<file path="src/rtl/pipeline_hazard_ctrl.sv">
// Hazard/sequencing controller for the 5-stage pipeline: forwarding, load-use stalls,
// MEM-resolved redirects, post-reset fill and MDU stall window. Optional macro: HAZARD_PERF_CNT_EN.
module pipeline_hazard_ctrl #(
  parameter int unsigned RA_W        = 5,
  parameter int unsigned BOOT_CYCLES = 4,
  parameter int unsigned MDU_TIMEOUT = 64
) (
  input  logic            clk,
  input  logic            rst,
  input  logic [RA_W-1:0] id_rs1,
  input  logic [RA_W-1:0] id_rs2,
  input  logic [RA_W-1:0] ex_rs1,
  input  logic [RA_W-1:0] ex_rs2,
  input  logic [RA_W-1:0] ex_rd,
  input  logic            ex_mem_read,
  input  logic            ex_mdu_start,
  input  logic            mdu_done,
  input  logic [RA_W-1:0] mem_rd,
  input  logic            mem_reg_write,
  input  logic [RA_W-1:0] wb_rd,
  input  logic            wb_reg_write,
  input  logic            mem_branch_taken,
  input  logic            mem_jump,
  output logic            pc_en,
  output logic            if_id_en,
  output logic            id_ex_en,
  output logic            if_id_flush,
  output logic            id_ex_flush,
  output logic            ex_mem_flush,
  output logic [1:0]      fwd_a,
  output logic [1:0]      fwd_b,
  output logic            mdu_abort,
`ifdef HAZARD_PERF_CNT_EN
  output logic [31:0]     stall_cnt,
  output logic [31:0]     flush_cnt,
`endif
  output logic            mdu_err
);

  localparam int unsigned BootW = (BOOT_CYCLES > 1) ? $clog2(BOOT_CYCLES) : 1;
  localparam int unsigned MduW  = $clog2(MDU_TIMEOUT);

  typedef enum logic [1:0] {StBoot, StRun, StMduWait} state_e;

  state_e           state_q, state_d;
  logic [BootW-1:0] boot_cnt_q, boot_cnt_d;
  logic [MduW-1:0]  mdu_cnt_q, mdu_cnt_d;
  logic             mdu_err_q, mdu_err_d;

  logic redirect, load_use, boot_last, mdu_last, in_boot;

  assign redirect  = mem_branch_taken | mem_jump;
  assign load_use  = ex_mem_read && (ex_rd != '0) && ((ex_rd == id_rs1) || (ex_rd == id_rs2));
  assign boot_last = (boot_cnt_q == BootW'(BOOT_CYCLES - 1));
  assign mdu_last  = (mdu_cnt_q == MduW'(MDU_TIMEOUT - 1));
  // Outputs take their reset values combinationally while rst is high, not one cycle late.
  assign in_boot   = rst || (state_q == StBoot);
  assign mdu_err   = mdu_err_q;

  always_ff @(posedge clk) begin
    if (rst) begin
      state_q    <= StBoot;
      boot_cnt_q <= '0;
      mdu_cnt_q  <= '0;
      mdu_err_q  <= 1'b0;
    end else begin
      state_q    <= state_d;
      boot_cnt_q <= boot_cnt_d;
      mdu_cnt_q  <= mdu_cnt_d;
      mdu_err_q  <= mdu_err_d;
    end
  end

  always_comb begin
    state_d    = state_q;
    boot_cnt_d = boot_cnt_q;
    mdu_cnt_d  = mdu_cnt_q;
    mdu_err_d  = mdu_err_q;
    unique case (state_q)
      StBoot: begin
        if (boot_last) state_d = StRun;
        else           boot_cnt_d = boot_cnt_q + 1'b1;
      end
      StRun: begin
        if (!redirect && ex_mdu_start) begin
          state_d   = StMduWait;
          mdu_cnt_d = '0;
        end
      end
      StMduWait: begin
        if (redirect || mdu_done) begin
          state_d = StRun;
        end else if (mdu_last) begin
          state_d   = StRun;
          mdu_err_d = 1'b1;
        end else begin
          mdu_cnt_d = mdu_cnt_q + 1'b1;
        end
      end
      default: state_d = StBoot;
    endcase
  end

  always_comb begin
    pc_en        = 1'b1;
    if_id_en     = 1'b1;
    id_ex_en     = 1'b1;
    if_id_flush  = 1'b0;
    id_ex_flush  = 1'b0;
    ex_mem_flush = 1'b0;
    mdu_abort    = 1'b0;
    if (in_boot) begin
      pc_en        = 1'b0;
      if_id_en     = 1'b0;
      id_ex_en     = 1'b0;
      if_id_flush  = 1'b1;
      id_ex_flush  = 1'b1;
      ex_mem_flush = 1'b1;
    end else if (redirect) begin
      if_id_flush  = 1'b1;
      id_ex_flush  = 1'b1;
      ex_mem_flush = 1'b1;
      mdu_abort    = (state_q == StMduWait);
    end else if (state_q == StMduWait) begin
      if (mdu_done) begin
        // Release cycle: result writes through, all stages advance.
      end else if (mdu_last) begin
        mdu_abort    = 1'b1;
        ex_mem_flush = 1'b1;
      end else begin
        pc_en        = 1'b0;
        if_id_en     = 1'b0;
        id_ex_en     = 1'b0;
        ex_mem_flush = 1'b1;
      end
    end else if (ex_mdu_start) begin
      pc_en        = 1'b0;
      if_id_en     = 1'b0;
      id_ex_en     = 1'b0;
      ex_mem_flush = 1'b1;
    end else if (load_use) begin
      pc_en       = 1'b0;
      if_id_en    = 1'b0;
      id_ex_flush = 1'b1;
    end
  end

  // MEM beats WB so the youngest producer wins; x0 is never forwarded.
  always_comb begin
    fwd_a = 2'b00;
    fwd_b = 2'b00;
    if (!in_boot) begin
      if (mem_reg_write && (mem_rd != '0) && (mem_rd == ex_rs1))    fwd_a = 2'b10;
      else if (wb_reg_write && (wb_rd != '0) && (wb_rd == ex_rs1))  fwd_a = 2'b01;
      if (mem_reg_write && (mem_rd != '0) && (mem_rd == ex_rs2))    fwd_b = 2'b10;
      else if (wb_reg_write && (wb_rd != '0) && (wb_rd == ex_rs2))  fwd_b = 2'b01;
    end
  end

`ifdef HAZARD_PERF_CNT_EN
  logic [31:0] stall_cnt_q, flush_cnt_q;

  always_ff @(posedge clk) begin
    if (rst) begin
      stall_cnt_q <= '0;
      flush_cnt_q <= '0;
    end else if (state_q != StBoot) begin
      if (!pc_en)   stall_cnt_q <= stall_cnt_q + 32'd1;
      if (redirect) flush_cnt_q <= flush_cnt_q + 32'd1;
    end
  end

  assign stall_cnt = stall_cnt_q;
  assign flush_cnt = flush_cnt_q;
`endif

endmodule

</file>
<file path="config.mk">
export PLATFORM = ihp-sg13g2
export DESIGN_NAME = pipeline_hazard_ctrl
export DESIGN_NICKNAME = d
export VERILOG_FILES = /design/src/rtl/pipeline_hazard_ctrl.sv
export SDC_FILE = /design/constraint.sdc
export NUM_CORES = 1
export LEC_CHECK = 0
export BUFFER_PORTS_ARGS = -buffer_cell sg13g2_buf_2
export CAP_MARGIN = 30
export CORE_MARGIN = 22
export CORE_UTILIZATION = 29
export CTS_CLUSTER_DIAMETER = 30
export DETAILED_ROUTE_END_ITERATION = 12
export GPL_ROUTABILITY_DRIVEN = 0
export SLEW_MARGIN = 20
export SYNTH_ARGS = -nofsm -noshare
export SYNTH_HDL_FRONTEND = slang
export SYNTH_SLANG_ARGS = --single-unit
</file>
<file path="constraint.sdc">
create_clock -name clk -period 2 [get_ports clk]
set_input_delay 0.2 -clock clk [delete_from_list [all_inputs] [get_ports clk]]
set_output_delay 0.2 -clock clk [all_outputs]
set_load 0.05 [all_outputs]
</file>
### Word level (Yosys, flattened, before mapping)

Cells that the tools add are included.
W data, S select, Z words.

| storage, ports and cells | value |
|---|---|
| bits in registers | 11 |
| bits of input ports | 44 |
| word-level logic and storage cells | 88 |

| operators by class | value |
|---|---|
| add/subtract/negate cells | 2 |
| equal/unequal tests | 15 |
| muxes and demuxes | 42 |
| bitwise logic cells | 3 |
| reductions and logical operators | 22 |

Operators by type and width:

| cell | count |
|---|---|
| $eq A5 B5 Y1 | 6 |
| $mux W1 | 29 |
| $mux W6 | 3 |
| $mux W2 | 8 |
| $reduce_bool A5 Y1 | 3 |
| $pmux W6 S2 | 1 |
| $logic_and A1 B1 Y1 | 9 |
| $ne A2 B2 Y1 const B | 4 |
| $add A6 B1 Y6 const B | 1 |
| $eq A6 B6 Y1 const B | 1 |
| $pmux W2 S3 | 1 |
| $reduce_and A3 Y1 | 2 |
| $eq A2 B2 Y1 const B | 2 |
| $reduce_and A4 Y1 | 1 |
| $logic_or A1 B1 Y1 | 3 |
| $ne A3 B3 Y1 const B | 1 |
| $add A2 B1 Y2 const B | 1 |
| $eq A2 B1 Y1 const B | 1 |
| $logic_not A2 Y1 | 1 |
| $not A1 Y1 | 2 |
| $reduce_and A2 Y1 | 1 |
| $reduce_bool A2 Y1 | 1 |
| $logic_not A1 Y1 | 1 |
| $or A1 B1 Y1 | 1 |

### Depth between registers and ports, before layout

Gate-level depths: netlist of the first run.

| logic depth | value |
|---|---|
| depth after elaboration | 8 |
| depth in mapped cells | 6 |
| mapped depth without buffers | 5 |

### Worst setup path after synthesis of the first run

Ideal clock, no wire load.

| timing path | value |
|---|---|
| kind | register to output |
| start point | reg mdu_cnt_q[0] |
| end point | out pc_en |
| arrival | 1.568 ns |
| data required time | 1.800 ns |
| slack | 0.232 ns |
| stages on the path, launching flop included | 7 |
| buffers on the path | 1 |
| cells stage by stage | dfrbpq_1 > and3_2 > and4_1 > o21ai_1 > and2_1 > a221oi_1 > buf_1 |

| on the way | value |
|---|---|
| cells in the longest elaborated chain, start to end | 6 |

Ends and longest elaborated chain:

| element | line | RTL |
|---|---|---|
| start, declared | 47 | `logic [MduW-1:0] mdu_cnt_q, mdu_cnt_d;` |
| start signal, assigned | 69 | `mdu_cnt_q <= mdu_cnt_d;` |
| $eq A6 B6 Y1 | 55 | `assign mdu_last = (mdu_cnt_q == MduW'(MDU_TIMEOUT - 1));` |
| $mux W1 (5 in a row) | n/a |  |
| end, declared | 24 | `output logic pc_en,` |

No other way between the ends.

### Worst setup path in the final report of the first run

| timing path | value |
|---|---|
| start point | reg mdu_cnt_q[2] |
| end point | out if_id_en |

| on the way | value |
|---|---|
| cells in the longest elaborated chain, start to end | 6 |

Ends and longest elaborated chain:

| element | line | RTL |
|---|---|---|
| $eq A6 B6 Y1 | 55 |  |
| $mux W1 | 127 | `end else if (mdu_last) begin` |
| $mux W1 | 125 | `if (mdu_done) begin` |
| $mux W1 | 124 | `end else if (state_q == StMduWait) begin` |
| $mux W1 | 119 | `end else if (redirect) begin` |
| $mux W1 | 112 | `if (in_boot) begin` |
| end, declared | 25 | `output logic if_id_en,` |

No other way between the ends.

==> out/results.ini, run 1 <==
[outcome]
status=finished, final reports clean

[worst_setup_path]
path_depth=6
cp_max_fo=5
worst-path-buf-inv=1
reg2reg_depth=5
worstPathCellList=and3_2, and4_1, o21ai_1, and2_1, a221oi_1, buf_2
endpoint_kind=output port
crit_type=reg -> out
critPathSlowestCell=dfrbpq_1
cp_top_family=simple AND/OR/NAND/NOR gates
cp.arrival_ns=1.33
critPathRequiredTime_ns=1.80
start_kind=flop
critPathMaxStageDelay_ns=0.22

[logic_synthesis]
syn_avg_cell_area_um2=14.2
ys.warnings.count=1
yosys_register_bits=11
synth.top_cell.area_share=0.288
ys_seq_area_frac=0.288
yosysTopAreaCell=dfrbpq_1
syn_area_um2=1870
synth.area.top_cells=dfrbpq_1 29%, xor2_1 14%, xnor2_1 9.3%
synthCells=132
synth.distinct_cells=30

[final_layout]
fillers=439
syn2layout_area_growth_pct=32.7
fin_nets=245
layout.cells.most_common=buf_2
final-instance-count-excl-fill=200
num_antenna_cells=0
mostFrequentLayoutCells=55 x buf_2, 18 x xor2_1, 12 x xnor2_1
drive_above_1_share=0.315
multi_input_area_um2=1310
final_util=0.391
seqCellArea_um2=539

[drt]
wire_per_inst_um=24.5
drcViolationCount=0
drt_iter0_drc=40
routed_wl_um=4900
dr.pass1.iters=4
vias=1121
vias_per_cell=5.61
antenna_left=0

[timing]
skew_ns=0.00731
drv_fanout=0
maxClockFrequency_ghz=0.653
hold_viol=0
drv_slew=0
setup_viol=0
tns_ns=0
post-route-period-util=0.765
tightestPinTransition_ns=0.299
fin_crit_ns=1.53
rsz0062_at_grt=no
maxSlewHeadroom=0.881

[power]
p_per_area_nw_per_um2=212
p_leak_nw=248
ir_worst_vdd_mv=2.02
finalPower_mw=0.527

[grt]
antenna_found_initial=0
grt_max_degree=9
track_usage=0.0428
overflow=0
first_global_vias=1171
grt_first_pass_wirelength_um=7370

[die]
initial_core_util=0.295
die_w_um=124
boundaryPins=56
rows=21
well_tap_count=0
die_y_um=124
die_area_um2=15500
core-area_um2=6360

[place]
io_buffers=55
hpwl_um=4310
placedCellCount=196

[cts]
cts_tree=done
clock_tree.root_cell=buf_4
h-tree-depth=1
clk_latency_ns=0.17
clk_pin_slew_ns=0.05
cts-buffers-inserted=3
holdBufCountCts=0
ctsResizeCount=0
cts_buffer_depth=2
cts_setup_buffers=0
cts.sink_count=11

[hold_path]
hp-class=in -> reg
whs_path_depth=2

[run]
cap_violations=0

## power by group
group,internal (mW),switching [mW]
Sequential,0.305,0.00401
Combinational,0.0547,0.0540
Clock,0.0568,0.0519
## cells in the mapped netlist, drive strengths merged
cell,instances
and3,2
nand3,9
or4,3
nor4,6
xor2,18
or2,1
tiehi,1
nand2b,4
a21oi,12
a21o,1
dfrbpq,11
xnor2,12
nor2,11
nor3,5
and2,5
buf,2
mux2,1
and4,1
o21ai,9
nand3b,5
nand4,3
nor2b,3
nand2,4
a221oi,1
inv,1
or3,1
## cell families (layout without fill, tap and decap cells)
family	Yosys count	count (layout)	synth area share
AOI/OAI and AO/OA	23	23	0.122
xor gates and xnor gates	30	30	0.232
other	1	11	0.00387
DFF	11	11	0.288
buffers and inverters	3	61	0.0106
muxes	1	1	0.00968
and+or+nand+nor	63	63	0.334
## routing by layer
layer	up-vias	wire length [um]	track usage
Metal4	0	39	0
Metal3	8	2560	0.0783
Metal1	606	-	-
Metal2	507	2300	0.0944
Metal5	-	0	0
## final timing paths
| check | startpoint | to | slack, ns |
|---|---|---|---|
| max | mdu_cnt_q[2]$_SDFFE_PP0P_ | if_id_en | 0.47 |
| min | rst | mdu_cnt_q[3]$_SDFFE_PP0P_ | 0.20 |
| max reg2reg | mdu_cnt_q[2]$_SDFFE_PP0P_ | mdu_cnt_q[0]$_SDFFE_PP0P_ | 0.84 |
| min reg2reg | boot_cnt_q[1]$_SDFFE_PP0P_ | boot_cnt_q[1]$_SDFFE_PP0P_ | 0.30 |
## worst reg2reg max path, stage delays in order, from the launching register on
cell	delay [ns]
dfrbpq_1	0.22
and3_2	0.19
nand4_1	0.23
a21oi_2	0.18
mux2_1	0.13
and2_1	0.09
## cell type report
class                   instances  share of cell area
inverters                       1             0.00219
repair buffers                 56               0.204
clock buffers                   3              0.0175
clock inverters                 1             0.00219
multi-input cells             117               0.526
flip-flops and latches         11               0.217
tie cells                      11              0.0321
## state kept, by name, summed over array words and instances, names as in the netlist
register and flops:
state_q 2, mdu_err 1, boot_cnt_q 2, mdu_cnt_q 6
## per-stage QoR
| stage | setup slack, ns | hold WS, ns | instance area (um^2) |
|---|---|---|---|
| 2_1_floorplan | 0.232 | 0.270 | 1950 |
| 3_3_place_gp | 0.699 | 0.290 | 2440 |
| 3_5_place_dp | 0.672 | 0.285 | 2440 |
| 4_1_cts | 0.468 | 0.200 | 2490 |
| 5_1_grt | 0.382 | 0.207 | 2490 |
| 6_report | 0.469 | 0.199 | 2490 |
Power figures use the tool's default switching activity.
==> run 2, diff against run 1 <==
- clock period: 2 -> 1.55 ns (I/O delays scaled with it)
==> out/results.ini, run 2 (same netlist as run 1, synthesis figures left out) <==
[outcome]
status=finished, final reports clean

[power]
finalPower_mw=0.669
pwr-share-clk=0.194
ir_worst_vdd_mv=2.72
power.switching_mw=0.130
p_per_area_nw_per_um2=268
swShare=0.195
comb_power_share=0.209
pwr-share-seq=0.597
p_leak_nw=250
p_int_mw=0.538

[final_layout]
num_antenna_cells=0
seqCellArea_um2=543
fillers=426
fin_area_um2=2500
drive_above_1_share=0.323
syn2layout_area_growth_pct=33.3
reg_top3=mdu_cnt_q (6), boot_cnt_q (2), state_q (2)
multi_input_area_um2=1310
final_util=0.393
layout.cells.most_common=buf_2
fin_nets=246
mostFrequentLayoutCells=55 x buf_2, 18 x xor2_1, 12 x xnor2_1
regMostFlops=mdu_cnt_q
largest_reg_flops=6

[worst_setup_path]
cp.arrival_ns=1.30
start_kind=flop
endpoint_kind=output port
cp_max_fo=6
crit_type=reg -> out
critPathRequiredTime_ns=1.39

[grt]
grt_first_pass_wirelength_um=7290
overflow=0
grt_max_degree=9
track_usage=0.0410
first_global_vias=1189
antenna_found_initial=0

[run]
cap_violations=0

[die]
core-area_um2=6360
well_tap_count=0
die_w_um=124
die_area_um2=15500
initial_core_util=0.295
boundaryPins=56
die_y_um=124
rows=21

[place]
dpl_cell_area_um2=2450
hpwl_um=4180
io_buffers=55

[drt]
drt_iter0_drc=15
vias_per_cell=5.43
wire_per_inst_um=23.1
antenna_left=0
vias=1092
drcViolationCount=0
routed_wl_um=4640
dr.pass1.iters=3

[cts]
clk_latency_ns=0.17
cts_buffer_depth=2
h-tree-depth=1
cts_setup_buffers=0
clock_tree.root_cell=buf_4
ctsResizeCount=0
cts.sink_count=11
cts-buffers-inserted=3
clk_pin_slew_ns=0.04
cts_tree=done
holdBufCountCts=0

[timing]
skew_ns=0.000259
hold_viol=0
drv_slew=0
drv_fanout=0
fin_crit_ns=1.46
post-route-period-util=0.941
maxClockFrequency_ghz=0.686
setup_viol=0
rsz0062_at_grt=no
tightestPinTransition_ns=0.311
maxSlewHeadroom=0.876

[hold_path]
hp-class=in -> reg

-- run 2: path summary, 6_finish.rpt --
check	start	to	slack (ns)	cells past startpoint
worst min register to register	mdu_err$_SDFFE_PP0P_	mdu_err$_SDFFE_PP0P_	0.29	2
worst min-delay path	rst	mdu_cnt_q[3]$_SDFFE_PP0P_	0.17	2
worst max-delay path	state_q[0]$_SDFFE_PP0P_	fwd_b[0]	0.09	6
worst max register to register	state_q[0]$_SDFFE_PP0P_	mdu_cnt_q[0]$_SDFFE_PP0P_	0.42	5
-- run 2: power groups by stage --
stage          clock network, mW  registers (mW)  logic (mW)
2_1_floorplan                  0           0.403      0.0748
3_3_place_gp                   0           0.404       0.138
3_5_place_dp                   0           0.404       0.139
4_1_cts                    0.135           0.399       0.140
5_1_grt                    0.145           0.399       0.153
6_report                   0.130           0.399       0.140
-- run 2: metrics by stage --
| step | std cells | hold WS, ns | worst slack (ns) | TNS [ns] |
|---|---|---|---|---|
| floorplan | 142 | 0.270 | -0.141 | -0.141 |
| global placement | 197 | 0.292 | 0.323 | 0 |
| detailed placement | 197 | 0.284 | 0.287 | 0 |
| CTS | 201 | 0.170 | 0.0933 | 0 |
| global route | 201 | 0.173 | 0.0205 | 0 |
| finish | 201 | 0.168 | 0.0913 | 0 |
-- run 2: per-layer routing --
| metal | vias to the layer above | wire length (um) | global-route usage |
|---|---|---|---|
| Metal1 | 607 | - | - |
| Metal2 | 481 | 2420 | 0.0981 |
| Metal3 | 4 | 2190 | 0.0692 |
| Metal4 | 0 | 24 | 0 |
| Metal5 | - | 0 | 0 |
-- run 2: worst max-delay path, cell delays in order, from the launching register on --
cell and delay, ns:
dfrbpq_1 0.23, nor2_1 0.12, nor2_2 0.14, nand3_1 0.14, or4_1 0.22, nor4_1 0.11, buf_2 0.18
-- run 2: cell type report --
class                      count  share of cell area
clock inverter                 1             0.00218
sequential                    11               0.217
tie                           11              0.0320
inverter                       1             0.00218
multi-input combinational    117               0.524
timing repair buffer          57               0.206
clock buffer                   3              0.0174
==> run 3, diff against run 2 <==
- RECOVER_POWER: not set -> 100
==> out/results.ini, run 3 (same netlist as run 1, synthesis figures left out) <==
[outcome]
status=finished, final reports clean

[cts]
cts_tree=done
cts-buffers-inserted=3
clk_latency_ns=0.17
cts_buffer_depth=2
cts_setup_buffers=0
h-tree-depth=1
cts.sink_count=11
ctsResizeCount=0
clock_tree.root_cell=buf_4
clk_pin_slew_ns=0.04
holdBufCountCts=0

[die]
well_tap_count=0
die_y_um=124
initial_core_util=0.295
die_area_um2=15500
core-area_um2=6360
die_w_um=124
rows=21
boundaryPins=56

[timing]
setup_viol=0
skew_ns=0.00142
maxClockFrequency_ghz=0.681
fin_crit_ns=1.47
hold_viol=0
maxSlewHeadroom=0.865
drv_slew=0
rsz0062_at_grt=no
drv_fanout=0
tightestPinTransition_ns=0.339
post-route-period-util=0.948

[power]
p_int_mw=0.537
comb_power_share=0.206
p_leak_nw=251
p_per_area_nw_per_um2=272
ir_worst_vdd_mv=2.74
pwr-share-clk=0.197
pwr-share-seq=0.597
finalPower_mw=0.669
swShare=0.196
power.switching_mw=0.131

[grt]
first_global_vias=1189
grt_first_pass_wirelength_um=7290
grt_max_degree=9
track_usage=0.0410
antenna_found_initial=0
overflow=0

[final_layout]
regMostFlops=mdu_cnt_q
drive_above_1_share=0.264
syn2layout_area_growth_pct=31.4
fin_nets=246
reg_top3=mdu_cnt_q (6), boot_cnt_q (2), state_q (2)
layout.cells.most_common=buf_2
final-instance-count-excl-fill=201
fillers=431
num_antenna_cells=0
largest_reg_flops=6
mostFrequentLayoutCells=47 x buf_2, 18 x xor2_1, 12 x xnor2_1, 12 x a21oi_1, 11 x tiehi

[place]
placedCellCount=197
hpwl_um=4180
io_buffers=55

[worst_setup_path]
cp.arrival_ns=1.31
timing.rr.start=state_q[0]$_SDFFE_PP0P_
start_kind=flop
worstReg2RegEnd=mdu_cnt_q[0]$_SDFFE_PP0P_
reg2reg_slack_ns=0.21
crit_type=reg -> out
reg2reg_depth=5
endpoint_kind=output port
critPathRequiredTime_ns=1.39
cp_max_fo=6

[drt]
antenna_left=0
drt_iter0_drc=7
routed_wl_um=4650
dr.pass1.iters=4
wire_per_inst_um=23.1
drcViolationCount=0
vias=1091
vias_per_cell=5.43

[hold_path]
whs_path_depth=2
hp-class=in -> reg
whs_endpoint=mdu_cnt_q[3]$_SDFFE_PP0P_
min_from=rst

[run]
cap_violations=0

[run 3: changes by cell type in the layout (fill, tap and decap cells not counted)]
| cell | change |
|---|---|
| buf_1 | +8 |
| buf_2 | -8 |
| a21oi_1 | +2 |
| a21oi_2 | -2 |
| and3_1 | +1 |
| and3_2 | -1 |
| nor4_1 | +1 |
| nor4_2 | -1 |
[run 3: final cells by class]
class	instances	area, um^2	area share
Timing Repair Buffer	57	499	0.203
Tie cell	11	79.8	0.0324
Clock inverter	1	5.44	0.00221
Inverter	1	5.44	0.00221
Multi-Input combinational cell	117	1290	0.522
Sequential cell	11	543	0.220
Clock buffer	3	43.5	0.0177
[run 3: worst max-delay path by stage]
| stage | startpoint | to | slack [ns] | cells after the start |
|---|---|---|---|---|
| floorplan | mdu_cnt_q[0]$_SDFFE_PP0P_ | pc_en | -0.14 | 6 |
| global placement | state_q[0]$_SDFFE_PP0P_ | fwd_b[0] | 0.32 | 6 |
| detailed placement | state_q[0]$_SDFFE_PP0P_ | fwd_b[0] | 0.29 | 6 |
| CTS | state_q[0]$_SDFFE_PP0P_ | fwd_b[0] | 0.09 | 6 |
| global route | state_q[0]$_SDFFE_PP0P_ | fwd_b[0] | 0.02 | 6 |
| finish | state_q[0]$_SDFFE_PP0P_ | fwd_b[0] | 0.08 | 6 |
[run 3: metrics by stage]
step | hold WS (ns) | util | cell area, um^2 | setup slack (ns) | setup TNS, ns
3_5_place_dp | 0.284 | 0.385 | 2450 | 0.287 | 0
6_report | 0.171 | 0.387 | 2460 | 0.0808 | 0
3_3_place_gp | 0.292 | 0.385 | 2450 | 0.323 | 0
2_1_floorplan | 0.270 | - | 1960 | -0.141 | -0.141
4_1_cts | 0.170 | 0.393 | 2500 | 0.0933 | 0
5_1_grt | 0.173 | 0.387 | 2460 | 0.0205 | 0
[run 3: worst max-delay path, stage by stage, from the launching register on]
cell      delay, ns
dfrbpq_1       0.23
nor2_1         0.11
nor2_2         0.14
nand3_1        0.14
or4_1          0.22
nor4_1         0.11
buf_2          0.19
[run 3: routing by layer]
metal	track usage	wire length, um	up-vias
Metal1	-	-	606
Metal2	0.0981	2440	481
Metal3	0.0692	2180	4
Metal4	0	24	0
Metal5	0	0	-
[run 3: power groups by stage]
| stage | Sequential (mW) | Combinational (mW) | Clock, mW |
|---|---|---|---|
| after global routing | 0.399 | 0.152 | 0.145 |
| after global placement | 0.404 | 0.138 | 0 |
| after floorplan | 0.403 | 0.0748 | 0 |
| final | 0.399 | 0.138 | 0.132 |
| after CTS | 0.399 | 0.140 | 0.135 |
| after detailed placement | 0.404 | 0.139 | 0 |
